`src/rtl/snn_layer_controller.sv`:
```
`default_nettype none
// ============================================================================
//  Module      : snn_layer_controller
//  Description : Sequencer for one spiking-neural-network layer. Each accepted
//                input event sweeps all neurons twice (weight/potential load,
//                then potential write-back) around a one-cycle accumulate.
//                Every PERIOD cycles a spike phase runs: spike_done pulses and
//                repeats while the datapath still reports firing neurons.
//  Options     : define SNN_LEAK_EN to add a LEAK sweep after each spike phase
//                (default build: no LEAK state, leak_en tied low).
//  Revision    : 1.0 - initial release
// ============================================================================
module snn_layer_controller #(
    parameter int N_NEURONS = 16,
    parameter int N_INPUTS  = 16,
    parameter int PERIOD    = 64,
    parameter int NA        = $clog2(N_NEURONS),
    parameter int IA        = $clog2(N_INPUTS)
) (
    input  logic                 clock,
    input  logic                 reset_n,
    input  logic                 event_valid,
    input  logic [IA-1:0]        event_addr,
    output logic                 event_ready,
    input  logic [N_NEURONS-1:0] spike,
    output logic                 weight_w_en,
    output logic                 memb_pot_w_en,
    output logic                 accum_en,
    output logic                 memb_pot_mem_w_en,
    output logic                 leak_en,
    output logic                 spike_done,
    output logic [IA+NA-1:0]     mem_addr,
    output logic [NA-1:0]        neuron_idx,
    output logic                 busy
);

    localparam int            PW   = (PERIOD > 1) ? $clog2(PERIOD) : 1;
    localparam logic [PW-1:0] PMAX = PW'(PERIOD - 1);
    localparam logic [NA-1:0] NMAX = NA'(N_NEURONS - 1);

`ifdef SNN_LEAK_EN
    typedef enum logic [2:0] {
        S_IDLE    = 3'd0,
        S_LOAD    = 3'd1,
        S_ACCUM   = 3'd2,
        S_STORE   = 3'd3,
        S_SPIKE   = 3'd4,
        S_CLEANUP = 3'd5,
        S_LEAK    = 3'd6
    } state_t;
`else
    typedef enum logic [2:0] {
        S_IDLE    = 3'd0,
        S_LOAD    = 3'd1,
        S_ACCUM   = 3'd2,
        S_STORE   = 3'd3,
        S_SPIKE   = 3'd4,
        S_CLEANUP = 3'd5
    } state_t;
`endif

    state_t         state_q, state_d;
    logic [PW-1:0]  pcnt_q,  pcnt_d;     // cycles since last spike phase
    logic [NA-1:0]  nidx_q,  nidx_d;     // neuron sweep counter
    logic [IA-1:0]  addr_q,  addr_d;     // address of the event in progress
    logic [NA-1:0]  rent_q,  rent_d;     // spike re-entries in this phase

    // State and counter registers, cleared asynchronously
    always_ff @(posedge clock or negedge reset_n) begin
        if (!reset_n) begin
            state_q <= S_IDLE;
            pcnt_q  <= '0;
            nidx_q  <= '0;
            addr_q  <= '0;
            rent_q  <= '0;
        end else begin
            state_q <= state_d;
            pcnt_q  <= pcnt_d;
            nidx_q  <= nidx_d;
            addr_q  <= addr_d;
            rent_q  <= rent_d;
        end
    end

    // Next-state and counter logic; the spike phase wins over a new event
    always_comb begin
        state_d = state_q;
        nidx_d  = nidx_q;
        addr_d  = addr_q;
        rent_d  = rent_q;
        // Saturate so a long event sequence only defers the spike phase
        pcnt_d  = (pcnt_q == PMAX) ? pcnt_q : pcnt_q + 1'b1;

        case (state_q)
            S_IDLE: begin
                rent_d = '0;
                nidx_d = '0;
                if (pcnt_q == PMAX) begin
                    state_d = S_SPIKE;
                end else if (event_valid) begin
                    addr_d  = event_addr;
                    state_d = S_LOAD;
                end
            end
            S_LOAD: begin
                if (nidx_q == NMAX) begin
                    nidx_d  = '0;
                    state_d = S_ACCUM;
                end else begin
                    nidx_d = nidx_q + 1'b1;
                end
            end
            S_ACCUM: begin
                state_d = S_STORE;
            end
            S_STORE: begin
                if (nidx_q == NMAX) begin
                    nidx_d  = '0;
                    state_d = S_IDLE;
                end else begin
                    nidx_d = nidx_q + 1'b1;
                end
            end
            S_SPIKE: begin
                pcnt_d  = '0;
                state_d = S_CLEANUP;
            end
            S_CLEANUP: begin
                // At most N_NEURONS spike_done pulses in one phase
                if ((spike != '0) && (rent_q != NMAX)) begin
                    rent_d  = rent_q + 1'b1;
                    state_d = S_SPIKE;
                end else begin
                    nidx_d  = '0;
`ifdef SNN_LEAK_EN
                    state_d = S_LEAK;
`else
                    state_d = S_IDLE;
`endif
                end
            end
`ifdef SNN_LEAK_EN
            S_LEAK: begin
                if (nidx_q == NMAX) begin
                    nidx_d  = '0;
                    state_d = S_IDLE;
                end else begin
                    nidx_d = nidx_q + 1'b1;
                end
            end
`endif
            default: begin
                state_d = S_IDLE;
                nidx_d  = '0;
            end
        endcase
    end

    // Output decode from state and counters only
    assign busy              = (state_q != S_IDLE);
    // Held low during reset so every output reads zero while reset_n is low
    assign event_ready       = reset_n && (state_q == S_IDLE) && (pcnt_q != PMAX);
    assign weight_w_en       = (state_q == S_LOAD);
    assign memb_pot_w_en     = (state_q == S_LOAD);
    assign accum_en          = (state_q == S_ACCUM);
    assign memb_pot_mem_w_en = (state_q == S_STORE);
    assign spike_done        = (state_q == S_SPIKE);
    assign neuron_idx        = nidx_q;
    assign mem_addr          = {addr_q, nidx_q};

`ifdef SNN_LEAK_EN
    assign leak_en = (state_q == S_LEAK);
`else
    assign leak_en = 1'b0;
`endif

endmodule
`default_nettype wire

```
`config.mk`:
```
export PLATFORM = ihp-sg13g2
export DESIGN_NAME = snn_layer_controller
export DESIGN_NICKNAME = d
export VERILOG_FILES = /design/src/rtl/snn_layer_controller.sv
export SDC_FILE = /design/constraint.sdc
export NUM_CORES = 1
export LEC_CHECK = 0
export ABC_CLOCK_PERIOD_IN_PS = 1350
export BUFFER_PORTS_ARGS = -buffer_cell sg13g2_buf_1
export CAP_MARGIN = 20
export CORE_UTILIZATION = 51
export CTS_CLUSTER_SIZE = 4
export DETAILED_ROUTE_END_ITERATION = 8
export GPL_ROUTABILITY_DRIVEN = 0
export PLACE_DENSITY = 0.78
export SLEW_MARGIN = 5
export SYNTH_ARGS = -nofsm -noshare
export SYNTH_HDL_FRONTEND = slang
export SYNTH_SLANG_ARGS = --single-unit
```
`constraint.sdc`:
```
create_clock -name clock -period 1.35 [get_ports clock]
set_input_delay 0 -clock clock [delete_from_list [all_inputs] [get_ports clock]]
set_output_delay 0 -clock clock [all_outputs]
set_load 0.05 [all_outputs]
```
Word-level counts from Yosys, hierarchy flattened
Index checks and enable logic that the tools add are counted.
- logic and storage cells: 51
- output and inout bits: 20
- bits in registers: 21
- reduce and logical (&&, ||, !) cells: 13
- $add $sub $neg: 3
- multiplexer cells: 13
- equal/unequal tests: 15
- bitwise operators: 2
- operators with widths (cell ; number):
    $pmux 3 s6 ; 1
    $reduce_bool 16->1 ; 1
    $mux 3 ; 5
    $mux 4 ; 3
    $mux 6 ; 2
    $pmux 4 s3 ; 1
    $add 4x1->4 const B ; 2
    $pmux 4 s2 ; 1
    $add 6x1->6 const B ; 1
    $eq 3x2->1 const B ; 2
    $eq 3x3->1 const B ; 2
    $eq 6x6->1 const B ; 1
    $ne 2x2->1 const B ; 3
    $ne 6x6->1 const B ; 1
    $reduce_and 3->1 ; 2
    $eq 4x4->1 const B ; 1
    $ne 2x1->1 const B ; 2
    $ne 4x4->1 const B ; 1
    $reduce_and 2->1 ; 2
    $reduce_or 2->1 ; 2
    $eq 3x1->1 const B ; 1
    $logic_and 1x1->1 ; 3
    $logic_not 3->1 ; 1
    $ne 3x3->1 const B ; 1
    3 further kinds ; 4

Depth between registers and ports, before layout
Gate-level depths: netlist (run 1).
- depth after elaboration: 4
- mapped depth: 5

Least setup slack after synthesis (run 1)
OpenSTA, ideal clock, no wires.
- path kind: register to output
- start point: register state_q[0]
- end point: output weight_w_en
- cell stages (with the launch flop): 5
- path buffers: 2
- required time: 1350 ps
- slack: 121 ps
- arrival time: 1229 ps
- cells stage by stage: dfrbpq_1 > buf_1 > inv_1 > nor3_1 > buf_1
- word-level cells in the longest chain between the ends: 1
- ends and longest elaborated chain (what ; line ; source):
    start: declaration ; 62 ; state_t state_q, state_d;
    start signal: assignment ; 77 ; state_q <= state_d;
    $eq 3x1->1 ; -- ;
    end: declaration ; 26 ; output logic weight_w_en,
Every way passes these cells.

Final worst setup path (run 1)
- start point: register state_q[1]
- end point: register addr_q[2]
- word-level cells in the longest chain between the ends: 2
- ends and longest elaborated chain (what ; line ; source):
    $logic_not 3->1 ; 94 ; case (state_q)
    $reduce_and 3->1 (no source line) ; -- ;
    end signal: assignment ; 80 ; addr_q <= addr_d;
    end: declaration ; 65 ; logic [IA-1:0] addr_q, addr_d;
Every way passes these cells.
A chain may end at the register's enable or synchronous reset.

==> results of run 1 <==
[per-stage QoR]
stage | cells | area [um^2] | setup WS (ns) | total power [uW]
2_1_floorplan | 128 | 2090 | 0.121 | 2060
3_3_place_gp | 166 | 2360 | 0.270 | 2250
3_5_place_dp | 166 | 2360 | 0.131 | 2290
4_1_cts | 177 | 2470 | 0.126 | 2500
5_1_grt | 178 | 2490 | 0.0285 | 2640
6_report | 178 | 2490 | 0.117 | 2500
[power by group through the flow]
stage / Combinational [uW] / Sequential [uW] / Clock (uW)
floorplan: 609 / 1450 / 0
global placement: 945 / 1310 / 0
detailed placement: 981 / 1310 / 0
CTS: 986 / 1300 / 219
global route: 1070 / 1330 / 248
finish: 978 / 1300 / 214
[placed cells by master (no fill, tap or decap)]
cell,count
nand3_1,3
a221oi_1,3
nor2b_1,2
buf_1,48
nand2_1,9
and2_1,3
dlygate4sd3_1,4
or2_1,1
nand4_1,3
nor3_1,2
nor4_1,6
nor2_1,13
a21oi_1,9
nand3b_1,2
mux2_1,7
o21ai_1,7
inv_1,9
a22oi_1,1
and4_1,1
a21o_1,4
tielo,1
xnor2_1,1
and3_1,4
dfrbpq_1,21
nand2b_1,5
xor2_1,2
and4_2,1
buf_2,5
or3_1,1
[Yosys cell counts (4+ instances only)]
library cell,instances
a21o_1,4
nand2b_1,5
nand2_1,9
a21oi_1,9
o21ai_1,7
buf_1,9
and3_1,4
mux2_1,7
nor2_1,13
dfrbpq_1,21
inv_1,6
nor4_1,6
[metal layers]
| layer | up-vias | GRT usage [%] |
|---|---|---|
| Metal1 | 561 | - |
| Metal2 | 497 | 19.5 |
| Metal3 | 12 | 9.28 |
| Metal4 | 0 | 0 |
| Metal5 | - | 0 |
[cell type report]
class	instances	area [um^2]
fillers	193	1340
clock inverters	3	16.3
clock buffers	5	45.4
flip-flops and latches	21	1030
tie cells	1	7.26
repair buffers	52	414
inverters	6	32.7
multi-input cells	90	943
[worst max-delay path: stages, from the launching register on]
cell,delay [ns]
dfrbpq_1,0.24
or2_1,0.14
nor2_1,0.19
nand3_1,0.34
mux2_1,0.21
[sequential cells by signal, indices dropped and copies added (netlist names)]
| name | count |
|---|---|
| addr_q | 4 |
| neuron_idx | 4 |
| pcnt_q | 6 |
| rent_q | 4 |
| state_q | 3 |
[cells by family after synthesis]
group           Yosys count  share of synthesized area, %
compound gates           24                          12.0
other cells               1                         0.347
mux                       7                          6.07
xor+xnor                  3                          2.08
buf+inv                  16                          5.38
simple gates             56                          25.0
flops                    21                          49.2
[path summary, 6_finish.rpt]
| check | to | slack, ns | cells past startpoint |
|---|---|---|---|
| min in group asynchronous | addr_q[1]$_DFFE_PN0P_ | 0.14 | 1 |
| setup / recovery | addr_q[2]$_DFFE_PN0P_ | 0.12 | 4 |
| max in group asynchronous | pcnt_q[1]$_DFFE_PN0P_ | 0.91 | 2 |
| hold reg to reg | pcnt_q[5]$_DFFE_PN0P_ | 0.31 | 2 |
| hold / removal | state_q[0]$_DFFE_PN0P_ | 0.11 | 3 |
| setup reg to reg | addr_q[2]$_DFFE_PN0P_ | 0.12 | 4 |
==> out/results.ini, run 1 <==
[power]
p_leak_uw = 0.0958
p_int_uw = 1560
switching_share_pct = 37.3
pwr-share-comb_pct = 39.2
clock_power_share_pct = 8.6
power_switching_uw = 930
powerDensity_nw_per_um2 = 1000
seq_power_share_pct = 52.2
peakVddDrop_mv = 11.8

[timing]
fin_worst_skew_ns = 0.00532
hold_viol = 0
setup_tns_ns = 0
fmax_ghz = 0.811
fanout_violations = 0
rsz0062_at_grt = false
slew_headroom_pct = 87.9
min_period_ns = 1.23
tightest_slew_ns = 0.304
slew_viol_final = 0
finalSetupViolCount = 0
fin_crit_sh_pct = 91.3
hold_ws_ns = 0.107

[yosys]
synth_area_um2 = 2090
synth_top_area_cell = dfrbpq_1
ys_seq_elements = 21
yosys_warnings = 1
syn-num-nets = 151
yosys.cell_types.count = 28
netlist_instances = 128
synthFlopType = dfrbpq_1
synthTopCellsByArea = dfrbpq_1 49%, mux2_1 6.1%, nor2_1 4.5%
netlist.area_leader.share_pct = 49.2
postSynthAreaPerCell_um2 = 16.3
yosysSeqAreaShare_pct = 49.2

[cts]
htree_levels = 2
clock_latency_ns = 0.19
root_buffer = buf_2
ctsHoldBuffers = 3
cts_buffers = 5
cts_setup_buffers = 0
cts.sinks = 21
path_clk_slew_ns = 0.06
clockBufferDepth = 2
cts_resized = 0
cts_tree = built

[detailed_routing]
drc = 0
post_drt_wl_per_cell_um = 24.8
route.metal4.wl_um = 66
avgViaCountPerCell = 6.01
wl_metal3_mm = 1.70
drt-initial-drc-count = 75
highest_layer = Metal4
vias = 1070
firstDrtPassIters = 4
antenna_left = 0
metal2_length_mm = 2.65
wl_mm = 4.42

[cells_and_area]
syn2layout_area_growth_pct = 18.9
final_nets = 200
utilization_pct = 64.9
diodes = 0
drive_above_1_share_pct = 3.37

[worst_setup_path]
cp.required_ns = 1.42
startpoint_type = flip-flop
worstPathArrival_ns = 1.31
cp-end-kind = flip-flop
worstSetupPathType = reg -> reg
cp_max_fo = 7
crit_path_start = state_q[1]$_DFFE_PN0P_
reg2reg_from = state_q[1]$_DFFE_PN0P_

[global_routing]
grt_pass1_wl_mm = 7.22
grt_pass1_vias = 1088
grtUsageTotal_pct = 6.87
antenna_found_initial = 0
overflow = 0
grt_max_degree = 9

[floorplan]
ios = 43
core_area_um2 = 3830
dieArea_um2 = 9810
die_w_um = 99.0
initial_core_util_pct = 54.6
fp.dieH_um = 99.0
nWellTaps = 0
fp-row-count = 16

[run_status]
outcome = completed

[worst_hold_path]
min_path_type = in -> reg
min_from = event_valid

[place]
port_buffers = 41
dp_hpwl_mm = 3.54

[job]
drv_cap = 0

Power figures use the tool's default switching activity.
==> inputs of run 2 (changes only) <==
--- a/config.mk
+++ b/config.mk
@@ -12,7 +12,7 @@
 export CTS_CLUSTER_SIZE = 4
 export DETAILED_ROUTE_END_ITERATION = 8
 export GPL_ROUTABILITY_DRIVEN = 0
-export PLACE_DENSITY = 0.78
+export PLACE_DENSITY_LB_ADDON = 0.3
 export SLEW_MARGIN = 5
 export SYNTH_ARGS = -nofsm -noshare
 export SYNTH_HDL_FRONTEND = slang
==> run 2 against run 1 <==
Count of clock-buffer cells in the layout unchanged. Clock power rose by 4%. Maximum frequency grew 1.8%. Clock skew up 0.0017 ns. Critical path depth did not move. Combinational power decreased by 0.8%. Non-clock buffer count grew 1. Power rose by 0.36%. Cell count up 0.56%. Largest power group unchanged.
==> out/results.ini, run 2 (same netlist as run 1, synthesis figures left out) <==
[run_status]
outcome = completed

[detailed_routing]
route.metal4.wl_um = 129
vias = 1082
drc = 0
post_drt_wl_per_cell_um = 24.4
firstDrtPassIters = 4
avgViaCountPerCell = 6.04
drt-initial-drc-count = 94
wl_mm = 4.36
highest_layer = Metal4
metal2_length_mm = 2.62
antenna_left = 0
wl_metal3_mm = 1.61

[global_routing]
grt_max_degree = 9
antenna_found_initial = 0
grt_pass1_vias = 1097
grt_pass1_wl_mm = 7.10
grtUsageTotal_pct = 6.81
overflow = 0

[cts]
cts_resized = 0
cts.sinks = 21
path_clk_slew_ns = 0.07
cts_buffers = 5
root_buffer = buf_2
cts_setup_buffers = 0
cts_tree = built
clockBufferDepth = 2
clock_latency_ns = 0.20
htree_levels = 2

[worst_hold_path]
min_path_type = in -> reg

[place]
place_inst = 167
dp_hpwl_mm = 3.39
port_buffers = 41

[power]
power_switching_uw = 935
p_leak_uw = 0.0951
powerDensity_nw_per_um2 = 1000
p_int_uw = 1570
seq_power_share_pct = 52.4
clock_power_share_pct = 8.9
switching_share_pct = 37.3
peakVddDrop_mv = 7.68
pwr-share-comb_pct = 38.7

[worst_setup_path]
crit_chain = and4_2 > nand3_1 > and3_1 > buf_1
cp-end-kind = primary output
slowest_delay_ns = 0.23
worstSetupPathType = reg -> out
cpMaxStageDelayCell = dfrbpq_1
startpoint_type = flip-flop
cp.required_ns = 1.35
cp_max_fo = 6
worstPathArrival_ns = 1.21

[cells_and_area]
diodes = 0
fillers = 193
drive_above_1_share_pct = 3.35
seq_area_um2 = 1030
multi_input_area_um2 = 943
syn2layout_area_growth_pct = 19.3
final_cell_mix = 49 x buf_1, 21 x dfrbpq_1, 13 x nor2_1
layoutNonFillerInstCount = 179
largest_reg_flops = 6
final_nets = 201
layout_commonest_cell = buf_1
top_register = pcnt_q

[timing]
fanout_violations = 0
setup_tns_ns = 0
fin_worst_skew_ns = 0.00702
slew_headroom_pct = 89.3
fin_crit_sh_pct = 89.7
finalSetupViolCount = 0
fmax_ghz = 0.826
hold_viol = 0
tightest_slew_ns = 0.267
slew_viol_final = 0
min_period_ns = 1.21
rsz0062_at_grt = false

[floorplan]
nWellTaps = 0
ios = 43
fp-row-count = 16
initial_core_util_pct = 54.6
dieArea_um2 = 9810
fp.dieH_um = 99.0
die_w_um = 99.0
core_area_um2 = 3830

[job]
drv_cap = 0

-- run 2: cell types whose count changed in the layout (fill, tap and decap cells not counted) --
| cell | previous run | this run |
|---|---|---|
| buf_1 | 48 | 49 |
-- run 2: area by class of cell --
cell class	instances	area share (%)
multi-input combinational	90	37.8
timing repair buffer	53	16.9
clock buffer	5	1.82
tie	1	0.291
clock inverter	3	0.655
sequential	21	41.2
inverter	6	1.31
-- run 2: repair_timing --
| action | CTS | global route |
|---|---|---|
| hold endpoints to repair | 4 | 0 |
| hold buffers | 4 | 0 |
| endpoints found under the setup margin | 0 | 0 |
-- run 2: power groups by stage --
stage          Clock, uW  Combinational (uW)  Sequential [uW]
2_1_floorplan          0                 609             1450
3_3_place_gp           0                 944             1310
3_5_place_dp           0                 963             1330
4_1_cts              228                 972             1310
5_1_grt              258                1060             1340
6_report             222                 970             1310
-- run 2: critical path, delay by kind of cell (launching register included) --
family                 cells  cell delay (ns)
AND/OR/NAND/NOR            3             0.59
flip-flops                 1             0.23
buffers and inverters      1             0.18
-- run 2: worst paths after layout --
| check | cells after the start | to | slack, ns | startpoint |
|---|---|---|---|---|
| min in group asynchronous | 2 | pcnt_q[1]$_DFFE_PN0P_ | 0.20 | reset_n |
| max | 4 | event_ready | 0.14 | pcnt_q[0]$_DFFE_PN0P_ |
| min | 3 | state_q[0]$_DFFE_PN0P_ | 0.08 | event_valid |
| min reg2reg | 2 | pcnt_q[5]$_DFFE_PN0P_ | 0.31 | pcnt_q[5]$_DFFE_PN0P_ |
| max in group asynchronous | 2 | addr_q[0]$_DFFE_PN0P_ | 1.06 | reset_n |
| max reg2reg | 4 | addr_q[0]$_DFFE_PN0P_ | 0.14 | pcnt_q[0]$_DFFE_PN0P_ |
-- run 2: metrics by stage --
stage | instance area (um^2) | hold WS (ns) | utilization (%) | setup slack (ns) | total power (uW)
final | 2490 | 0.0754 | 65.1 | 0.139 | 2500
after global routing | 2490 | 0.0889 | 65.1 | 0.0205 | 2650
after CTS | 2490 | 0.0675 | 65.1 | 0.134 | 2510
after detailed placement | 2370 | 0.198 | 61.8 | 0.183 | 2290
after global placement | 2370 | 0.191 | 61.8 | 0.247 | 2260
after floorplan | 2090 | 0.0970 | - | 0.121 | 2060
-- run 2: per-layer routing --
layer	vias to the layer above	global-route usage [%]
Metal1	561	-
Metal2	489	19.7
Metal3	32	8.93
Metal4	0	0
Metal5	-	0
==> inputs of run 3 (changes only) <==
--- a/config.mk
+++ b/config.mk
@@ -12,7 +12,9 @@
 export CTS_CLUSTER_SIZE = 4
 export DETAILED_ROUTE_END_ITERATION = 8
 export GPL_ROUTABILITY_DRIVEN = 0
+export GPL_TIMING_DRIVEN = 1
 export PLACE_DENSITY_LB_ADDON = 0.3
+export SETUP_SLACK_MARGIN = 0.5
 export SLEW_MARGIN = 5
 export SYNTH_ARGS = -nofsm -noshare
 export SYNTH_HDL_FRONTEND = slang
==> run 3 against run 2 <==
Sequential cell count stayed put. Global-route usage barely moved. Clock power fell by 2%. Hold slack improved by 0.086 ns. Die area did not move. Power up 17%. Via count grew 16%. Non-clock buffer count increased by 30. Count of clock-buffer cells in the layout stayed put. Final area rose by 22%. Critical path type is now reg -> reg. Critical endpoint is now pcnt_q[2]$_DFFE_PN0P_.
==> out/results.ini, run 3 (same netlist as run 1, synthesis figures left out) <==
[worst_setup_path]
cpMaxStageDelayCell = dfrbpq_2
slowest_delay_ns = 0.20
startpoint_type = flip-flop
path_delay_family = simple AND/OR/NAND/NOR gates
crit_buf_inv = 2
worstPathArrival_ns = 1.08
crit_chain = and4_2 > nand3_1 > buf_2 > buf_8 > a221oi_1
cp.required_ns = 1.39
cp_max_fo = 3
cp-end-kind = flip-flop
worstSetupPathType = reg -> reg

[cts]
path_clk_slew_ns = 0.06
clock_latency_ns = 0.20
root_buffer = buf_2
clockBufferDepth = 2
cts_buffers = 5
cts.sinks = 21
htree_levels = 2
cts_tree = built

[cells_and_area]
final_area_um2 = 3040
top_register = pcnt_q
diodes = 0
utilization_pct = 79.4
final_nets = 231
syn2layout_area_growth_pct = 45.4
layoutNonFillerInstCount = 209
final_cell_mix = 60 x buf_1, 12 x dfrbpq_1, 11 x buf_2
drive_above_1_share_pct = 24.9
layout_commonest_cell = buf_1
largest_reg_flops = 6

[floorplan]
fp.dieH_um = 99.0
initial_core_util_pct = 54.6
die_w_um = 99.0
core_area_um2 = 3830
nWellTaps = 0
dieArea_um2 = 9810
ios = 43
fp-row-count = 16

[timing]
rsz0062_at_grt = true
fin_worst_skew_ns = 0.00570
fmax_ghz = 0.960
fin_crit_sh_pct = 77.1
fanout_violations = 0
setup_tns_ns = 0
slew_viol_final = 0
slew_headroom_pct = 89.8
finalSetupViolCount = 0
tightest_slew_ns = 0.256
hold_viol = 0
min_period_ns = 1.04

[run_status]
outcome = completed

[detailed_routing]
vias = 1250
post_drt_wl_per_cell_um = 25.0
wl_mm = 5.23
drt-initial-drc-count = 108
wl_metal3_mm = 1.97
drc = 0
antenna_left = 0
metal2_length_mm = 3.00
avgViaCountPerCell = 5.98
firstDrtPassIters = 4
highest_layer = Metal4
route.metal4.wl_um = 257

[place]
place_inst = 167
port_buffers = 41
dp_hpwl_mm = 3.34
placed_area_um2 = 2400

[global_routing]
grt_pass1_wl_mm = 7.09
grt_max_degree = 9
antenna_found_initial = 0
overflow = 0
grt_pass1_vias = 1145
grtUsageTotal_pct = 6.82

[power]
p_leak_uw = 0.0754
powerDensity_nw_per_um2 = 966
totalPowerFinal_uw = 2940
peakVddDrop_mv = 7.94

[job]
drv_cap = 0

[worst_hold_path]
min_path_type = in -> reg

==> run 3: metal layers <==
| metal | track usage (%) | up-vias |
|---|---|---|
| Metal3 | 9.62 | 58 |
| Metal5 | 0 | - |
| Metal4 | 0 | 0 |
| Metal1 | - | 624 |
| Metal2 | 18.8 | 568 |
==> run 3: worst reg2reg max path, stage delays in order (launching register included) <==
cell	delay [ns]
dfrbpq_2	0.20
and4_2	0.19
nand3_1	0.12
buf_2	0.13
buf_8	0.08
a221oi_1	0.17
==> run 3: final cells by class <==
type / count / area (um^2)
sequential: 21 / 1050
timing repair buffer: 83 / 865
clock buffer: 5 / 45.4
clock inverter: 3 / 16.3
tie: 1 / 7.26
fill: 156 / 789
inverter: 6 / 45.4
multi-input combinational: 90 / 1020
==> run 3: repair_timing <==
item,in CTS,in global routing
pin swaps,9,12
setup endpoints to repair,26,27
resized for setup,27,25
hold buffers,4,0
setup buffers,17,13
hold endpoints to repair,4,0
==> run 3: worst paths after layout <==
kind / depth (start not counted) / endpoint / slack, ns / start
max in group asynchronous: 2 / state_q[0]$_DFFE_PN0P_ / 1.02 / reset_n
setup reg to reg: 5 / pcnt_q[2]$_DFFE_PN0P_ / 0.31 / pcnt_q[1]$_DFFE_PN0P_
setup / recovery: 5 / pcnt_q[2]$_DFFE_PN0P_ / 0.31 / pcnt_q[1]$_DFFE_PN0P_
hold / removal: 5 / state_q[0]$_DFFE_PN0P_ / 0.16 / event_valid
min in group asynchronous: 2 / pcnt_q[0]$_DFFE_PN0P_ / 0.23 / reset_n
hold reg to reg: 2 / pcnt_q[5]$_DFFE_PN0P_ / 0.32 / pcnt_q[5]$_DFFE_PN0P_
==> run 3: where the power goes <==
group,switching (uW),internal [uW]
combinational,807,607
sequential,124,1180
clock,136,80.8
total,1070,1870
==> run 3: per-stage QoR <==
stage / hold WS (ns) / setup slack (ns)
4_1_cts: 0.147 / 0.391
6_report: 0.162 / 0.309
3_3_place_gp: 0.191 / 0.322
3_5_place_dp: 0.191 / 0.292
2_1_floorplan: 0.0970 / 0.361
5_1_grt: 0.160 / 0.216
